<file path="src/rtl/regfile_param.sv">
// Parametrised RV32I general-purpose register file with zero flags and a
// handshaked debug dump engine that streams every register in ascending order.
module regfile_param #(
  parameter int XLEN     = 32,
  parameter int NREGS    = 32,
  parameter int ZERO_REG = 1,
  parameter int BYPASS   = 1,
  localparam int AW      = $clog2(NREGS)
) (
  input  logic            clk,
  input  logic            rst_n,
  input  logic            we,
  input  logic [AW-1:0]   wraddr,
  input  logic [XLEN-1:0] wrdata,
  input  logic [AW-1:0]   rs1,
  input  logic [AW-1:0]   rs2,
  output logic [XLEN-1:0] rdout1,
  output logic [XLEN-1:0] rdout2,
  output logic [NREGS-1:0] zflag,
  input  logic            dbg_req,
  input  logic            dbg_ready,
  output logic            dbg_valid,
  output logic [AW-1:0]   dbg_addr,
  output logic [XLEN-1:0] dbg_data,
  output logic            dbg_busy,
  output logic            dbg_done
);

  localparam logic [AW:0]   NREGS_W  = (AW+1)'(NREGS);
  localparam logic [AW-1:0] LAST_PTR = AW'(NREGS - 1);
  localparam bit            ZERO_EN  = (ZERO_REG != 0);
  localparam bit            BYP_EN   = (BYPASS != 0);

  typedef enum logic [1:0] {
    ST_IDLE = 2'd0,
    ST_LOAD = 2'd1,
    ST_SEND = 2'd2,
    ST_DONE = 2'd3
  } dump_state_t;

  logic [XLEN-1:0] regs_r [NREGS];
  logic            wr_qual_s;
  logic [NREGS-1:0] zflag_s;

  dump_state_t     state_r, state_nx_s;
  logic [AW-1:0]   ptr_r, ptr_nx_s;
  logic [XLEN-1:0] dbg_data_r, dbg_data_nx_s;
  logic [AW-1:0]   dbg_addr_r, dbg_addr_nx_s;
  logic            dbg_valid_r, dbg_busy_r, dbg_done_r;

  function automatic logic in_range(input logic [AW-1:0] addr);
    return ({1'b0, addr} < NREGS_W);
  endfunction

  // Shared read rule for both ports and the dump capture: zero/out-of-range first, then bypass.
  function automatic logic [XLEN-1:0] read_fn(input logic [AW-1:0]   addr,
                                              input logic [XLEN-1:0] stored,
                                              input logic            wr_hit,
                                              input logic [XLEN-1:0] wdata);
    logic [XLEN-1:0] val;
    if (!in_range(addr) || (ZERO_EN && (addr == {AW{1'b0}}))) begin
      val = {XLEN{1'b0}};
    end else if (BYP_EN && wr_hit) begin
      val = wdata;
    end else begin
      val = stored;
    end
    return val;
  endfunction

  // Qualify the write against range and the hardwired-zero register.
  always_comb begin
    wr_qual_s = we && in_range(wraddr) && !(ZERO_EN && (wraddr == {AW{1'b0}}));
  end

  // Register storage with synchronous clear.
  always_ff @(posedge clk) begin
    if (!rst_n) begin
      for (int i = 0; i < NREGS; i++) begin
        regs_r[i] <= {XLEN{1'b0}};
      end
    end else if (wr_qual_s) begin
      regs_r[wraddr] <= wrdata;
    end
  end

  assign rdout1 = read_fn(rs1, regs_r[rs1], wr_qual_s && (wraddr == rs1), wrdata);
  assign rdout2 = read_fn(rs2, regs_r[rs2], wr_qual_s && (wraddr == rs2), wrdata);

  // Zero flags come from stored contents only, never from the bypass path.
  always_comb begin
    zflag_s = {NREGS{1'b0}};
    for (int i = 0; i < NREGS; i++) begin
      zflag_s[i] = (regs_r[i] == {XLEN{1'b0}});
    end
    if (ZERO_EN) begin
      zflag_s[0] = 1'b1;
    end else begin
      zflag_s[0] = (regs_r[0] == {XLEN{1'b0}});
    end
  end

  assign zflag = zflag_s;

  // Dump engine next-state, pointer and beat capture.
  always_comb begin
    state_nx_s    = state_r;
    ptr_nx_s      = ptr_r;
    dbg_data_nx_s = dbg_data_r;
    dbg_addr_nx_s = dbg_addr_r;
    case (state_r)
      ST_IDLE: begin
        if (dbg_req) begin
          state_nx_s = ST_LOAD;
          ptr_nx_s   = {AW{1'b0}};
        end else begin
          state_nx_s = ST_IDLE;
        end
      end
      ST_LOAD: begin
        dbg_data_nx_s = read_fn(ptr_r, regs_r[ptr_r], wr_qual_s && (wraddr == ptr_r), wrdata);
        dbg_addr_nx_s = ptr_r;
        state_nx_s    = ST_SEND;
      end
      ST_SEND: begin
        if (dbg_ready) begin
          if (ptr_r == LAST_PTR) begin
            state_nx_s = ST_DONE;
          end else begin
            ptr_nx_s   = ptr_r + AW'(1'b1);
            state_nx_s = ST_LOAD;
          end
        end else begin
          state_nx_s = ST_SEND;
        end
      end
      ST_DONE: begin
        state_nx_s = ST_IDLE;
      end
      default: begin
        state_nx_s = ST_IDLE;
      end
    endcase
  end

  // Dump state and registered handshake outputs, decoded from the next state.
  always_ff @(posedge clk) begin
    if (!rst_n) begin
      state_r     <= ST_IDLE;
      ptr_r       <= {AW{1'b0}};
      dbg_data_r  <= {XLEN{1'b0}};
      dbg_addr_r  <= {AW{1'b0}};
      dbg_valid_r <= 1'b0;
      dbg_busy_r  <= 1'b0;
      dbg_done_r  <= 1'b0;
    end else begin
      state_r     <= state_nx_s;
      ptr_r       <= ptr_nx_s;
      dbg_data_r  <= dbg_data_nx_s;
      dbg_addr_r  <= dbg_addr_nx_s;
      dbg_valid_r <= (state_nx_s == ST_SEND);
      dbg_busy_r  <= (state_nx_s != ST_IDLE);
      dbg_done_r  <= (state_nx_s == ST_DONE);
    end
  end

  assign dbg_valid = dbg_valid_r;
  assign dbg_addr  = dbg_addr_r;
  assign dbg_data  = dbg_data_r;
  assign dbg_busy  = dbg_busy_r;
  assign dbg_done  = dbg_done_r;

endmodule

</file>
<file path="config.mk">
export PLATFORM = asap7
export DESIGN_NAME = regfile_param
export DESIGN_NICKNAME = d
export VERILOG_FILES = /design/src/rtl/regfile_param.sv
export SDC_FILE = /design/constraint.sdc
export NUM_CORES = 2
export LEC_CHECK = 0
export BUFFER_PORTS_ARGS = -buffer_cell BUFx2_ASAP7_75t_R
export CORE_ASPECT_RATIO = 1.4
export CORE_UTILIZATION = 40
export CORNER = WC
export CTS_BUF_LIST = BUFx4_ASAP7_75t_R BUFx8_ASAP7_75t_R
export DETAILED_ROUTE_END_ITERATION = 10
export HOLD_SLACK_MARGIN = 15.0
export PLACE_DENSITY_LB_ADDON = 0.25
export SYNTH_ARGS = -nofsm -noshare
export SYNTH_HDL_FRONTEND = slang
export SYNTH_SLANG_ARGS = --single-unit
</file>
<file path="constraint.sdc">
# times in ps, capacitances in fF
create_clock -name clk -period 543 [get_ports clk]
set_input_delay 54.3 -clock clk [delete_from_list [all_inputs] [get_ports clk]]
set_output_delay 54.3 -clock clk [all_outputs]
set_load 10 [all_outputs]
</file>
* Word level (Yosys, flattened, before mapping)
Memory sizes are Yosys's and may differ from the RTL's. A register that Yosys moved wholly into a read port is not among the register bits.
Index checks and enable logic that the tools add are counted.
Widths: inputs -> output; s select.
** Storage, ports and cells
- Register bits after elaboration :: 47
- Bits in latches :: 0
- Memory bits (writable) :: 1024
- Bits in read-only memories :: 0
- Input bits :: 52
- Output and inout bits :: 136
- Word-level logic and storage cells :: 89
- Memories :: 1
** Memories
- regs_r :: words 32, bits a word 32, read ports 34, clocked after Yosys merged registers in 1, write ports 32, line 41 : logic [XLEN-1:0] regs_r [NREGS];
** Cells by class
- $add $sub $neg :: 1
- Multipliers :: 0
- Divide/modulo/power cells :: 0
- Order comparisons :: 0
- Equal/unequal tests :: 12
- Shifts and indexed selects :: 0
- Mux-type cells :: 23
- Bitwise operators :: 0
- Reduce and logical (&&, ||, !) cells :: 45
** Operators by type and width (number)
- $logic_not 32->1 :: 31
- $mux 32 :: 7
- $reduce_or 32->1 :: 1
- $mux 5 :: 6
- $logic_not 5->1 :: 4
- $eq 5x5->1 :: 3
- $pmux 5 s2 :: 1
- $eq 2x2->1 const B :: 4
- $pmux 2 s4 :: 1
- $mux 1 :: 6
- $ne 2x2->1 const B :: 3
- $add 5x1->5 const B :: 1
- $eq 5x5->1 const B :: 1
- $logic_and 1x1->1 :: 4
- $mux 2 :: 2
- $reduce_and 4->1 :: 1
- $reduce_bool 2->1 :: 2
- $eq 2x1->1 const B :: 1
- $logic_not 2->1 :: 1
- $logic_not 1->1 :: 1

* Longest topological paths before layout
- Word-level depth :: 8
- Gate-level depth with buffers :: 11
- Gate-level depth less buffers :: 7

* Worst setup path after synthesis
Ideal clock, no wire load.
- Path type :: input to output
- Start point :: input port rs1[1]
- End point :: output port rdout1[15]
- Arrival :: 475.5 ps
- Required time :: 488.7 ps
- Setup slack :: 13.2 ps
- Cell stages on the path :: 9
- Path buffers :: 3
- Cell sequence :: BUFx3 > BUFx3 > BUFx2 > OA211x2 > OR3x1 > AND3x1 > OR3x1 > OA211x2 > AO21x1
** On the way
- Cells in the longest elaborated chain, start to end :: 4
- Elaborated cells on any way between the ends :: 6
- Those cells by class :: 1 x eq/ne; 2 x mux; 2 x reduce/logical; 1 x memory
** RTL lines
- start, declared :: line 15 : input logic [AW-1:0] rs1,
- parallel branches: the longest is 3 deep, another holds $mem_v2 32x32
- $mux 32 * :: line 61 : if (!in_range(addr) || (ZERO_EN && (addr == {AW{1'b0}}))) begin
- end, declared :: line 17 : output logic [XLEN-1:0] rdout1,
Every way passes the cells marked *.

==> metrics.yaml <==
portBuffers: 186
synth_most_common_cell: "OA211x2"
max-slew-margin-rel_pct: 1.79
power.total_w: 0.00460
pre_cts_ws_ps: -135
netlist_instances: 9996
clockBufferDepth: 4
wl_mm: 55.9
crit_path_start_kind: "flip-flop"
yosysWarnings: 1
clock_skew_ps: 15.9
synth_top_area_share_pct: 27.7
die_y_um: 64.0
wire_per_inst_um: 4.74
finalMaxSlewViolations: 0
drive_gt1_share_pct: 40.5
fin_cells: 11790
clock-sinks: 1044
design_area_um2: 1280
cts_tree: "done"
finalCriticalPeriod_ps: 738
antenna_cells: 0
place_inst: 11167
dr_total_vias: 115017
rsz0062_at_grt: "true"
dpl.hpwl_mm: 41.6
overflow: 0
gp_congestion: 0.751
cts.htree.levels: 4
violations: "setup timing"
async_flop_share_pct: 0
fin_nets: 11177
fillCellCount: 14438
insertion_delay_ps: 185
cp-end-kind: "output pin"
min_period_over_period_pct: 136
ant_nets: 0
yosys_most_used_dff: "DFFHQNx1"
cp_max_fo: 3
crit_type: "reg2out"
required_ps: 489
num_rows: 229
synth_largest_area_cell: "DFFHQNx1"
setup_violations: 127
finalHoldViolCount: 0
seq_area_frac_synth_pct: 27.7
via_per_inst: 9.76
powerDensity_nw_per_um2: 3600
first_iter_violations: 3822
cts_made_buffers: 145
ys_seq_elements: 1044
remaining_drc_errors: 0
cp.arrival_ps: 683
drv_cap: 0
syn2layout_area_growth_pct: 16.4
grt_first_pass_wirelength_mm: 72.2
synth.distinct_cells: 45
synth.net_count: 10048
setup_slack_ps: -195
grt_start_max_net_pins: 91
outcome: "finished, violations left"
cts_root_buffer: "BUFx8"
first_pass_iters: 5
start_util_pct: 40.1
netlist_area_um2: 1100
track_usage_pct: 21.4
core-area_um2: 2730
fmax_mhz: 1360
hold_path_class: "in2reg"
synth.avg_cell_area_um2: 0.110
worst_slew_pin_slew_ps: 314
path_clk_slew_ps: 22
p_leak_nw: 20100
die-area_um2: 2960
io-pin-count: 188
synthTopCellsByArea: "DFFHQNx1 (28%), OA211x2 (13%), NAND2x1 (10%)"
ir_drop_uv: 1620
die_w_um: 46.3
synthTopCellsByCount: "OA211x2 (1,265), NAND2x1 (1,258), AND3x1 (1,211)"
placed_cell_area_um2: 1180
grt_pass1_vias: 92848
## state kept, by name, indices dropped and copies added, names as in the netlist, named ones only
register and count:
regs_r 992, dbg_data 32, dbg_addr 5, ptr_r 5
state_r 2, dbg_busy 1, dbg_done 1, dbg_valid 1
## layout make-up
cell class	instances	area, um2	area share (%)
multi-input cells	6804	671	52.6
flip-flops and latches	1044	305	23.8
clock inverters	19	1.30	0.102
repair buffers	2069	201	15.7
inverters	1060	47.2	3.69
tie cells	1	0.0437	0.00342
well taps	573	16.7	1.31
clock buffers	220	35.4	2.77
## critical path: stages (launching register included)
cell,delay (ps)
DFFHQNx1,107
NAND2x1,22
OA211x2,56
AO21x1,35
OA21x2,47
AO32x1,64
OA21x2,52
AO32x1,71
BUFx6f,48
## cells by family (layout without fill, tap and decap cells)
| family | count (synthesis) | after routing | synth area share (%) |
|---|---|---|---|
| AND/OR/NAND/NOR | 3718 | 3718 | 30.4 |
| AO/OA/AOI/OAI | 3071 | 3071 | 29.4 |
| buffers and inverters | 2147 | 3368 | 12.3 |
| flip-flops | 1044 | 1044 | 27.7 |
| XOR/XNOR | 15 | 15 | 0.225 |
| other | 1 | 1 | 0.00399 |
## routing by layer
metal / GRT usage, % / vias up / routed length [um]
M1: - / 37521 / -
M2: 36.7 / 61853 / 13500
M3: 43.2 / 13006 / 25900
M4: 11.9 / 2492 / 10200
M5: 13.5 / 141 / 6050
M6: 0.0643 / 4 / 182
M7: 0 / - / 6
## metrics by stage
| stage | util, % | TNS [ps] | hold slack [ps] |
|---|---|---|---|
| after floorplan | - | 0 | 67.0 |
| after global placement | 43.0 | -9229 | 114 |
| after detailed placement | 43.0 | -9126 | 114 |
| after CTS | 46.3 | -14251 | 15.1 |
| after global routing | 46.7 | -15164 | 17.4 |
| final | 46.7 | -14033 | 28.8 |
## report_power, final
group	switching, W	internal, W	total (W)
clock network	0.000742	0.000981	0.00172
registers	0.0000124	0.00182	0.00183
logic	0.000616	0.000411	0.00104
## final timing paths
path           startpoint        endpoint  slack (ps)  cells after the start
max          regs_r[3][8]       rdout2[8]        -195                      8
max reg2reg     flip-flop     dbg_data[5]         -62                     10
min reg2reg   dbg_addr[4]     dbg_addr[4]         114                      2
min            wrdata[31]  regs_r[21][31]          29                      3
## placed cells by master (no fill, tap or decap), drive strengths merged
cell type / Yosys / routed
OR3: 630 / 630
AO22: 1 / 1
XOR2: 5 / 5
AO21: 1360 / 1360
INV: 1060 / 1079
OAI22: 11 / 11
OR4: 7 / 7
BUF: 1087 / 2289
AOI221: 2 / 2
AOI22: 51 / 51
TIEHI: 1 / 1
OA21: 185 / 185
AOI21: 2 / 2
DFFHQN: 1044 / 1044
AO32: 125 / 125
AND4: 158 / 158
OAI21: 23 / 23
AO221: 39 / 39
NAND2: 1266 / 1266
AO33: 6 / 6
OA31: 1 / 1
XNOR2: 10 / 10
AND2: 225 / 225
OR5: 11 / 11
AND5: 128 / 128
AND3: 1212 / 1212
NOR2: 66 / 66
OA211: 1265 / 1265
OR2: 15 / 15
## what timing repair did
item / CTS / global route
setup buffers: 210 / 112
resized for setup: 783 / 166
setup endpoints to repair: 127 / 127
cloned: 21 / 1
endpoints found under the hold margin: 306 / 0
hold buffers: 81 / 0
pin swaps: 374 / 212
Power figures use the tool's default switching activity.
